`src/rtl/next_pc_unit.sv`:
```
// next_pc_unit: program-counter stage of the pipelined CPU.
// Holds the architectural fetch PC and chooses its next value.
// The candidates are, in priority order: EX mispredict recovery, EX jump,
// ID predicted-taken redirect, stall hold, and sequential PC+4.
// Also drives the pipeline flush pulses and the saturating branch and
// mispredict statistics.
//
// Ports
//   clk, rst        rising-edge clock, asynchronous active-high reset
//   next_type       EX resolution: 00 seq, 01 recover, 10 jump, 11 as 00
//   ex_is_branch    EX holds a valid branch this cycle (statistics)
//   recover_pc      redirect target for next_type=01
//   jump_target     redirect target for next_type=10
//   id_pred_taken   ID predicts a taken branch to id_pred_target
//   id_pred_target  ID-computed branch target
//   stall           load-use hazard, hold PC
//   pc              current fetch address (registered)
//   fetch_valid     pc is a valid, non-squashed fetch (registered)
//   flush_ifid      squash IF/ID this cycle (combinational)
//   flush_idex      squash ID/EX this cycle (combinational)
//   branch_cnt      resolved branches since reset, saturating
//   mispred_cnt     mispredicts since reset, saturating
module next_pc_unit #(
  parameter int unsigned       ADDR_W   = 32,
  parameter logic [ADDR_W-1:0] RESET_PC = ADDR_W'(32'h0000_0000),
  parameter int unsigned       CNT_W    = 16
) (
  input  logic              clk,
  input  logic              rst,
  input  logic [1:0]        next_type,
  input  logic              ex_is_branch,
  input  logic [ADDR_W-1:0] recover_pc,
  input  logic [ADDR_W-1:0] jump_target,
  input  logic              id_pred_taken,
  input  logic [ADDR_W-1:0] id_pred_target,
  input  logic              stall,
  output logic [ADDR_W-1:0] pc,
  output logic              fetch_valid,
  output logic              flush_ifid,
  output logic              flush_idex,
  output logic [CNT_W-1:0]  branch_cnt,
  output logic [CNT_W-1:0]  mispred_cnt
);

  localparam int unsigned PC_STEP = 4;

  typedef enum logic [1:0] {
    NT_SEQ     = 2'b00,
    NT_RECOVER = 2'b01,
    NT_JUMP    = 2'b10,
    NT_RSVD    = 2'b11
  } next_type_e;

  typedef enum logic [1:0] {
    ST_BOOT   = 2'b00,
    ST_RUN    = 2'b01,
    ST_BUBBLE = 2'b10
  } state_e;

  state_e            state_q, state_d;
  logic [ADDR_W-1:0] pc_q, pc_d;
  logic              fetch_valid_q, fetch_valid_d;
  logic [CNT_W-1:0]  branch_cnt_q, branch_cnt_d;
  logic [CNT_W-1:0]  mispred_cnt_q, mispred_cnt_d;

  // EX-stage resolution decode; the reserved code behaves as sequential
  logic ex_recover_c;
  logic ex_jump_c;
  assign ex_recover_c = (next_type == NT_RECOVER);
  assign ex_jump_c    = (next_type == NT_JUMP);

  // State, PC and fetch-valid registers
  always_ff @(posedge clk or posedge rst) begin
    if (rst) begin
      state_q       <= ST_BOOT;
      pc_q          <= RESET_PC;
      fetch_valid_q <= 1'b0;
    end else begin
      state_q       <= state_d;
      pc_q          <= pc_d;
      fetch_valid_q <= fetch_valid_d;
    end
  end

  // Next-state, next-PC and flush selection
  always_comb begin
    state_d    = state_q;
    pc_d       = pc_q;
    flush_ifid = 1'b0;
    flush_idex = 1'b0;

    unique case (state_q)
      // First cycle out of reset: PC held, no redirect is accepted yet
      ST_BOOT: begin
        state_d = ST_RUN;
      end

      // A redirect is honoured in BUBBLE as well and re-enters BUBBLE
      ST_RUN, ST_BUBBLE: begin
        state_d = ST_RUN;
        if (ex_recover_c) begin
          pc_d       = recover_pc;
          flush_ifid = 1'b1;
          flush_idex = 1'b1;
          state_d    = ST_BUBBLE;
        end else if (ex_jump_c) begin
          pc_d       = jump_target;
          flush_ifid = 1'b1;
          flush_idex = 1'b1;
          state_d    = ST_BUBBLE;
        end else if (id_pred_taken) begin
          // Only the instruction fetched behind the predicted branch dies
          pc_d       = id_pred_target;
          flush_ifid = 1'b1;
          state_d    = ST_BUBBLE;
        end else if (stall) begin
          pc_d = pc_q;
        end else begin
          // Sequential fetch wraps silently at the top of the address space
          pc_d = pc_q + ADDR_W'(PC_STEP);
        end
      end

      default: begin
        state_d = ST_BOOT;
      end
    endcase

    fetch_valid_d = (state_d == ST_RUN);
  end

  // Statistics counters, saturating at all-ones
  always_comb begin
    branch_cnt_d  = branch_cnt_q;
    mispred_cnt_d = mispred_cnt_q;
    if (ex_is_branch && (branch_cnt_q != {CNT_W{1'b1}})) begin
      branch_cnt_d = branch_cnt_q + CNT_W'(1);
    end
    if (ex_is_branch && ex_recover_c && (mispred_cnt_q != {CNT_W{1'b1}})) begin
      mispred_cnt_d = mispred_cnt_q + CNT_W'(1);
    end
  end

  always_ff @(posedge clk or posedge rst) begin
    if (rst) begin
      branch_cnt_q  <= '0;
      mispred_cnt_q <= '0;
    end else begin
      branch_cnt_q  <= branch_cnt_d;
      mispred_cnt_q <= mispred_cnt_d;
    end
  end

  assign pc          = pc_q;
  assign fetch_valid = fetch_valid_q;
  assign branch_cnt  = branch_cnt_q;
  assign mispred_cnt = mispred_cnt_q;

endmodule

```
`config.mk`:
```
export PLATFORM = asap7
export DESIGN_NAME = next_pc_unit
export DESIGN_NICKNAME = d
export VERILOG_FILES = /design/src/rtl/next_pc_unit.sv
export SDC_FILE = /design/constraint.sdc
export NUM_CORES = 1
export LEC_CHECK = 0
export BUFFER_PORTS_ARGS = -buffer_cell BUFx2_ASAP7_75t_R
export CORE_ASPECT_RATIO = 0.6
export CORE_UTILIZATION = 58
export CORNER = BC
export CTS_CLUSTER_SIZE = 20
export DETAILED_ROUTE_END_ITERATION = 10
export GPL_TIMING_DRIVEN = 1
export PLACE_DENSITY = 0.95
export SETUP_SLACK_MARGIN = 40.0
export SYNTH_ARGS = -nofsm -noshare
export SYNTH_HDL_FRONTEND = slang
export SYNTH_SLANG_ARGS = --single-unit
```
`constraint.sdc`:
```
# times in ps, capacitances in fF
create_clock -name clk -period 560 [get_ports clk]
set_clock_uncertainty 15 [all_clocks]
set_input_delay 56 -clock clk [delete_from_list [all_inputs] [get_ports clk]]
set_output_delay 56 -clock clk [all_outputs]
set_load 5 [all_outputs]
```
==> impl_metrics.toml, run 1 <==
[status]
status = "complete, no violations"

[synth]
netlist_area_um2 = 73.0
syn_inst = 567
async_flop_share_pct = 100
yosysUniqueCellTypes = 35
yosysTopAreaCell = "DFFASRHQNx1"
yosysWarnings = 1
synth.top_cells.by_count = "INVx1 (75), DFFASRHQNx1 (66), AO21x1 (45), OR3x1 (44), BUFx2 (36)"
synth_area_leaders = "DFFASRHQNx1 (34%), AO21x1 (5.4%), OR3x1 (5.3%), XNOR2x2 (5.1%), INVx1 (4.5%)"
seq_area_frac_synth_pct = 34.3
ys.flop_type = "DFFASRHQNx1"
synth_xor_area_share_pct = 5.05
synth_seq_cells = 66
synthSimpleGateAreaFrac_pct = 24.1
synth_compound_area_share_pct = 27.9
synth_top_area_share_pct = 34.3
synth-adder-area-share_pct = 0.180
synth_comb_area_leader = "compound AO/OA/AOI/OAI gates"
syn_area_per_cell_um2 = 0.129
yosysMostFrequentCell = "INVx1"

[grt]
overflow = 0
first_global_vias = 6191
grtUsageTotal_pct = 13.4
grt_pass1_wl_mm = 2.99
grt_max_degree = 67

[clock_network]
cts_hold_buf = 0
cts.path.max_buffers = 2
tritoncts = "built"
clk_pin_slew_worst_paths_ps = 17
numCtsBuffers = 9
post-cts-setup-buffers = 0
cts_resized = 0
clock-root-buffer = "BUFx4"
h-tree-depth = 3
clock_sinks = 66
clock_latency_ps = 48

[die]
die_w_um = 16.5
io-pin-count = 170
die_h_um = 10.7
core-area_um2 = 121
initial_core_util_pct = 60.5
num_rows = 31
dieArea_um2 = 176

[sta]
maxSlewHeadroom_pct = 22.5
fin_crit_ps = 378
fmax_mhz = 2640
layout_setup_ws_ps = 182
rsz0062_at_grt = "false"
worst_pin_slew_ps = 248
maxSlewViolCount = 0
fin_crit_sh_pct = 67.5
setup_violations = 0
finalHoldViolCount = 0
fin_tns_setup_ps = 0

[worst_setup_path]
cp-start-kind = "primary input"
cp_max_fo = 41
cp.required_ps = 576
critPathKind = "in2reg"
r2r_end = "pc[28]"
reg2reg_slack_ps = 211
end_kind = "flip-flop"
arrival_ps = 394
critPathLaunch = "next_type[1]"
ff2ff_path_depth = 6
r2r_start = "pc[2]"

[worst_hold_path]
min_path_cells = 4
worstHoldEndpoint = "pc[6]"
min_from = "jump_target[6]"
hold_class = "in2reg"

[placement]
portBuffers = 169
place_congestion = 0.607
pre_cts_ws_ps = 145
post-dp-hpwl_mm = 1.45
place_inst = 826

[detailed_routing]
initialDrtViolationCount = 224
vias_per_cell = 7.81
drc = 0
wl_m3_um = 881
wl_per_cell_um = 2.29
vias = 6576
wl_m4_um = 314
totalWireLength_mm = 1.93
ant_nets = 0
dr.pass1.iters = 4
wl_m2_um = 628

[cells_and_area]
area_growth_pct = 21.6
fill_cells = 617
num-nets-final = 878
fin_cells = 842
final_core_util_pct = 73.5
drive_gt1_share_pct = 38.1
antenna_cells = 0

[power_and_ir_drop]
p_total_mw = 1.18
ir_drop_mv = 5.46
p_leak_nw = 44.8
p_per_area_nw_per_um2 = 13300

[run]
max-cap-violations = 0
[power by group]
group	switching (mW)	internal [mW]	leakage, nW	total [mW]
combinational	0.377	0.311	35.9	0.688
clock	0.0736	0.0474	1.10	0.121
sequential	0.0935	0.276	7.80	0.370
total	0.544	0.635	44.8	1.18
[cell families after synthesis]
logic type | count (synthesis)
adder cells (fa/ha/maj) | 1
flip-flops | 66
other | 1
buffers and inverters | 114
AO/OA/AOI/OAI | 173
XOR/XNOR | 23
AND/OR/NAND/NOR | 189
[worst max-delay path, stage by stage]
cell	delay (ps)
BUFx2	51
XNOR2x2	53
AND2x2	38
AO21x1	99
AOI21x1	18
OA211x2	37
AOI22x1	11
[how the worst max path moves through the flow]
stage | depth (start not counted) | to | slack [ps]
final | 7 | pc[16] | 182
after global routing | 7 | pc[7] | 178
after global placement | 7 | pc[7] | 151
after CTS | 7 | pc[7] | 193
after floorplan | 8 | pc[28] | 285
after detailed placement | 7 | pc[7] | 145
[registers in the layout, summed over array words and instances (netlist names)]
register and flops:
mispred_cnt 16, state_q 2, pc 32, branch_cnt 16
[metal layers]
layer	global-route usage, %	up-vias	share of wire [%]
M7	0	-	0
M1	-	2369	-
M4	5.66	125	16
M6	0.402	0	0.36
M3	25.7	677	46
M5	4.21	4	5.1
M2	29.9	3401	33
[per-stage QoR]
stage | hold WS, ps | instance area, µm²
floorplan | 23.9 | 75.8
global placement | 24.9 | 87.2
detailed placement | 26.7 | 87.2
CTS | 18.1 | 88.7
global route | 18.3 | 88.7
finish | 19.4 | 88.7
[layout by cell type, fill, tap and decap left out, drive strengths merged, types with 15 or more instances in the layout]
cell / Yosys / final
DFFASRHQN: 66 / 66
OA211: 20 / 20
OAI21: 21 / 21
AND3: 32 / 32
OA21: 21 / 21
AND2: 18 / 18
NAND2: 20 / 20
OR4: 24 / 24
OR3: 44 / 44
TIEHI: 1 / 66
INV: 75 / 81
OR2: 15 / 15
BUF: 39 / 181
XNOR2: 23 / 23
AO21: 45 / 45
NOR2: 17 / 17
AOI21: 17 / 17
[cell type report]
class                   instances  area (µm²)  share of cell area, %
clock buffers                  10       0.991                   1.12
clock inverters                 6       0.510                  0.575
inverters                      75        3.30                   3.71
multi-input cells             386        41.7                   47.0
flip-flops and latches         66        25.0                   28.2
well taps                      62        1.81                   2.04
tie cells                      66        2.89                   3.25
repair buffers                171        12.5                   14.1
Note: power is estimated with default switching activity, not from simulation.
==> run 2: changes to the inputs <==
--- a/config.mk
+++ b/config.mk
@@ -7,12 +7,12 @@
 export LEC_CHECK = 0
 export BUFFER_PORTS_ARGS = -buffer_cell BUFx2_ASAP7_75t_R
 export CORE_ASPECT_RATIO = 0.6
-export CORE_UTILIZATION = 58
+export CORE_UTILIZATION = 54
 export CORNER = BC
 export CTS_CLUSTER_SIZE = 20
 export DETAILED_ROUTE_END_ITERATION = 10
 export GPL_TIMING_DRIVEN = 1
-export PLACE_DENSITY = 0.95
+export PLACE_DENSITY = 0.94
 export SETUP_SLACK_MARGIN = 40.0
 export SYNTH_ARGS = -nofsm -noshare
 export SYNTH_HDL_FRONTEND = slang
==> constraint.sdc (replaced) <==
# times in ps, capacitances in fF
create_clock -name clk -period 352 [get_ports clk]
set_clock_uncertainty 15 [all_clocks]
set_input_delay 35.2 -clock clk [delete_from_list [all_inputs] [get_ports clk]]
set_output_delay 35.2 -clock clk [all_outputs]
set_load 5 [all_outputs]
==> run 2 against run 1 <==
- non-clock buffer count grew 12
- total power grew 63%
- sequential cell count is the same
- worst hold slack lost 17 ps
- global-route usage shrank 0.39 points
- core utilization shrank 5.7 points
- clock power grew 100%
- die area grew 6.2%
==> impl_metrics.toml, run 2 (synthesized netlist as in run 1, its figures left out) <==
[detailed_routing]
totalWireLength_mm = 2.03
drc = 0
dr.pass1.iters = 4
ant_nets = 0
vias = 6777
vias_per_cell = 7.90
initialDrtViolationCount = 183
wl_per_cell_um = 2.36

[worst_setup_path]
critPathKind = "reg2reg"
cp.required_ps = 380
cp_max_fo = 12
cp-start-kind = "flip-flop"
end_kind = "flip-flop"
arrival_ps = 327

[cells_and_area]
fill_cells = 718
seq_area_um2 = 25.0
antenna_cells = 0
fin_cells = 858
largest_reg_flops = 32
drive_gt1_share_pct = 39.1
final_core_util_pct = 67.8
layout_common_cells = "BUFx2 (176), INVx1 (74), DFFASRHQNx1 (66), TIEHIx1 (66), AO21x1 (45)"
multiInputGateArea_um2 = 41.7
postLayoutCellArea_um2 = 90.4
area_growth_pct = 23.8
num-nets-final = 890
final_common_cell = "BUFx2"

[placement]
pre_cts_ws_ps = 42.2
place_congestion = 0.592
portBuffers = 169
post-dp-hpwl_mm = 1.53
place_inst = 836
placed_area_um2 = 87.9

[sta]
fin_crit_sh_pct = 85.1
maxSlewHeadroom_pct = 22.1
worst_pin_slew_ps = 249
holdWs_ps = 2.71
finalHoldViolCount = 0
setup_violations = 0
fin_tns_setup_ps = 0
fmax_mhz = 3340
layout_setup_ws_ps = 52.4
fin_crit_ps = 300
maxSlewViolCount = 0
rsz0062_at_grt = "false"

[clock_network]
cts.path.max_buffers = 2
h-tree-depth = 3
numCtsBuffers = 9
tritoncts = "built"
clk_pin_slew_worst_paths_ps = 17
clock-root-buffer = "BUFx4"
clock_latency_ps = 47
post-cts-setup-buffers = 0
clock_sinks = 66

[power_and_ir_drop]
p_total_mw = 1.92
p_seq_share_pct = 30.6
clkPwrFrac_pct = 12.7
switchingPower_mw = 0.864
ir_drop_mv = 5.97
p_leak_nw = 46.2
p_per_area_nw_per_um2 = 21300
p_comb_share_pct = 56.6
internal-power_mw = 1.06
switching_share_pct = 44.9

[die]
core-area_um2 = 133
io-pin-count = 170
die_w_um = 17.0
initial_core_util_pct = 54.8
num_rows = 33
dieArea_um2 = 187
die_h_um = 11.0

[grt]
grt_pass1_wl_mm = 3.12
overflow = 0
grtUsageTotal_pct = 13.0
grt_max_degree = 67
first_global_vias = 6220

[status]
status = "complete, no violations"

[worst_hold_path]
hold_class = "in2reg"

[run]
max-cap-violations = 0
run 2: changes by cell type in the layout (fill, tap and decap cells not counted), sizes merged:
cell,previous run,this run
INV,81,77
BUF,181,197
run 2: final timing paths:
kind                                startpoint             end  slack [ps]  depth (start not counted)
worst min register to register  branch_cnt[15]  branch_cnt[15]          27                          1
max in group asynchronous                  rst          pc[30]         249                          2
worst max register to register           pc[2]          pc[28]          52                          6
min in group asynchronous                  rst   branch_cnt[4]          12                          2
worst max-delay path                     pc[2]          pc[28]          52                          6
worst min-delay path            jump_target[6]           pc[6]           3                          4
run 2: layout make-up:
cell class	instances	share of cell area, %
flip-flops and latches	66	27.7
repair buffers	183	14.9
clock inverters	2	0.194
inverters	75	3.65
multi-input cells	386	46.2
clock buffers	14	2.07
tie cells	66	3.19
well taps	66	2.13
run 2: power by group through the flow:
stage               Sequential, mW  Clock (mW)  Combinational (mW)
floorplan                    0.556           0               0.881
global placement             0.588           0                1.06
detailed placement           0.592           0                1.08
CTS                          0.586       0.246                1.09
global route                 0.597       0.255                1.13
finish                       0.589       0.245                1.09
run 2: timing repair:
action                                 in CTS  in global routing
endpoints found under the hold margin       2                  2
resized for setup                           0                  1
setup endpoints to repair                   0                  1
hold buffers                                4                  2
run 2: routing by layer:
| metal | wire [µm] | part of all wire [%] | GRT usage (%) | vias up |
|---|---|---|---|---|
| M5 | 92 | 4.5 | 3.65 | 2 |
| M6 | 0 | 0 | 0 | 0 |
| M2 | 691 | 34 | 30.5 | 3581 |
| M3 | 944 | 47 | 25.0 | 678 |
| M4 | 298 | 15 | 4.41 | 123 |
| M1 | - | - | - | 2393 |
| M7 | 0 | 0 | 0 | - |
run 2: worst max-delay path: stages, from the launching register on:
cell	delay, ps
DFFASRHQNx1	61
OR5x1	52
OR4x1	37
OR4x2	49
OR5x1	37
AO21x1	16
OA211x2	25
==> run 3: changes to the inputs <==
--- a/config.mk
+++ b/config.mk
@@ -7,12 +7,12 @@
 export LEC_CHECK = 0
 export BUFFER_PORTS_ARGS = -buffer_cell BUFx2_ASAP7_75t_R
 export CORE_ASPECT_RATIO = 0.6
-export CORE_UTILIZATION = 54
+export CORE_UTILIZATION = 58
 export CORNER = BC
 export CTS_CLUSTER_SIZE = 20
 export DETAILED_ROUTE_END_ITERATION = 10
 export GPL_TIMING_DRIVEN = 1
-export PLACE_DENSITY = 0.94
+export PLACE_DENSITY = 0.95
 export SETUP_SLACK_MARGIN = 40.0
 export SYNTH_ARGS = -nofsm -noshare
 export SYNTH_HDL_FRONTEND = slang
==> constraint.sdc (replaced) <==
# times in ps, capacitances in fF
create_clock -name clk -period 390 [get_ports clk]
set_clock_uncertainty 15 [all_clocks]
set_input_delay 39 -clock clk [delete_from_list [all_inputs] [get_ports clk]]
set_output_delay 39 -clock clk [all_outputs]
set_load 5 [all_outputs]
==> run 3 against run 2 <==
- critical path depth unchanged
- sequential power down 10%
- via count down 1.5%
- final cell count down 1.2%
- design area down 1.2%
- clock-buffer cell count down 5
- setup slack better by 30 ps
- routed wire length down 5.2%
- fmax down 2.5%
- total power down 13%
- register-to-register slack better by 30 ps
- critical path type unchanged
- largest power group unchanged
==> impl_metrics.toml, run 3 (synthesized netlist as in run 1, its figures left out) <==
[status]
status = "complete, no violations"

[clock_network]
cts.path.max_buffers = 2
post-cts-setup-buffers = 0
numCtsBuffers = 9
h-tree-depth = 3
cts_hold_buf = 0
clk_pin_slew_worst_paths_ps = 18
clock_latency_ps = 47
cts_resized = 0
clock-root-buffer = "BUFx4"
tritoncts = "built"
clock_sinks = 66

[detailed_routing]
drc = 0
vias = 6676
wl_m4_um = 315
wl_m3_um = 856
wl_per_cell_um = 2.27
totalWireLength_mm = 1.92
wl_m2_um = 621
dr.pass1.iters = 4
ant_nets = 0
vias_per_cell = 7.87
initialDrtViolationCount = 297

[sta]
rsz0062_at_grt = "false"
fin_tns_setup_ps = 0
maxSlewViolCount = 0
fin_crit_ps = 307
worst_pin_slew_ps = 238
setup_violations = 0
fin_crit_sh_pct = 78.8
finalHoldViolCount = 0
holdWs_ps = 0.883
maxSlewHeadroom_pct = 25.5
fmax_mhz = 3250

[cells_and_area]
drive_gt1_share_pct = 38.5
largest_reg_flops = 32
area_growth_pct = 22.3
fill_cells = 674
final_common_cell = "BUFx2"
antenna_cells = 0
layout_common_cells = "BUFx2 (169), INVx1 (74), DFFASRHQNx1 (66), TIEHIx1 (66), AO21x1 (45)"
num-nets-final = 885

[power_and_ir_drop]
p_per_area_nw_per_um2 = 18800
ir_drop_mv = 5.34
p_leak_nw = 45.3

[grt]
grt_max_degree = 67
first_global_vias = 6287
overflow = 0
grtUsageTotal_pct = 13.2
grt_pass1_wl_mm = 2.99

[worst_setup_path]
cp_max_fo = 12
r2r_start = "pc[2]"
reg2reg_slack_ps = 83
ff2ff_path_depth = 6
end_kind = "flip-flop"
critPathKind = "reg2reg"
cp-start-kind = "flip-flop"
cp.required_ps = 417
arrival_ps = 335
r2r_end = "pc[28]"

[die]
initial_core_util_pct = 60.5
die_h_um = 10.7
core-area_um2 = 121
dieArea_um2 = 176
die_w_um = 16.5
io-pin-count = 170
num_rows = 31

[placement]
portBuffers = 169
place_congestion = 0.612
post-dp-hpwl_mm = 1.47

[worst_hold_path]
min_path_cells = 4
hold_class = "in2reg"
worstHoldEndpoint = "pc[11]"
min_from = "jump_target[11]"

[run]
max-cap-violations = 0
## run 3: changes by cell type in the layout (fill, tap and decap cells not counted), sizes merged
| cell | delta |
|---|---|
| BUF | -10 |
| INV | +4 |
## run 3: report_power, final
group	total [mW]	switching, mW	internal, mW	leakage (nW)
logic	0.977	0.543	0.434	36.4
clock network	0.167	0.102	0.0648	1.06
registers	0.530	0.134	0.396	7.80
total	1.67	0.778	0.896	45.3
## run 3: how the worst max path moves through the flow
| stage | from | end | slack, ps | cells past startpoint |
|---|---|---|---|---|
| final | pc[2] | pc[28] | 83 | 6 |
| after global routing | pc[2] | pc[27] | 78 | 6 |
| after CTS | pc[2] | pc[28] | 86 | 6 |
| after detailed placement | next_type[1] | pc[28] | 76 | 8 |
| after global placement | next_type[1] | pc[28] | 85 | 8 |
| after floorplan | pc[6] | pc[28] | 115 | 8 |
## run 3: layout make-up
cell class	instances	area [µm²]	share of cell area, %
Timing Repair Buffer	178	13.1	14.7
Sequential cell	66	25.0	28.0
Multi-Input combinational cell	386	41.7	46.7
Tie cell	66	2.89	3.23
Inverter	75	3.30	3.69
Clock buffer	9	0.919	1.03
Clock inverter	6	0.510	0.572
Tap cell	62	1.81	2.03
## run 3: per-layer routing
metal  global-route usage (%)  up-vias  part of all wire (%)
M7                          0        -                     0
M6                          0        0                     0
M5                       5.10        0                   6.7
M4                       5.28      145                    16
M3                       24.5      689                    45
M2                       30.5     3460                    32
M1                          -     2382                     -
## run 3: metrics by stage
step / instance area, µm² / std cells / utilization (%) / worst slack [ps] / power, mW
2_1_floorplan: 75.8 / 632 / - / 115 / 1.30
3_3_place_gp: 87.8 / 833 / 72.8 / 84.6 / 1.49
3_5_place_dp: 87.8 / 833 / 72.8 / 76.4 / 1.51
4_1_cts: 89.3 / 848 / 74.0 / 86.2 / 1.67
5_1_grt: 89.3 / 848 / 74.0 / 78.2 / 1.72
6_report: 89.3 / 848 / 74.0 / 82.6 / 1.67
## run 3: critical path: stages (launching register included)
cell and delay (ps):
DFFASRHQNx1 61, OR5x1 52, OR4x1 38, OR4x1 54
OR5x1 39, AO21x1 16, OA211x2 25
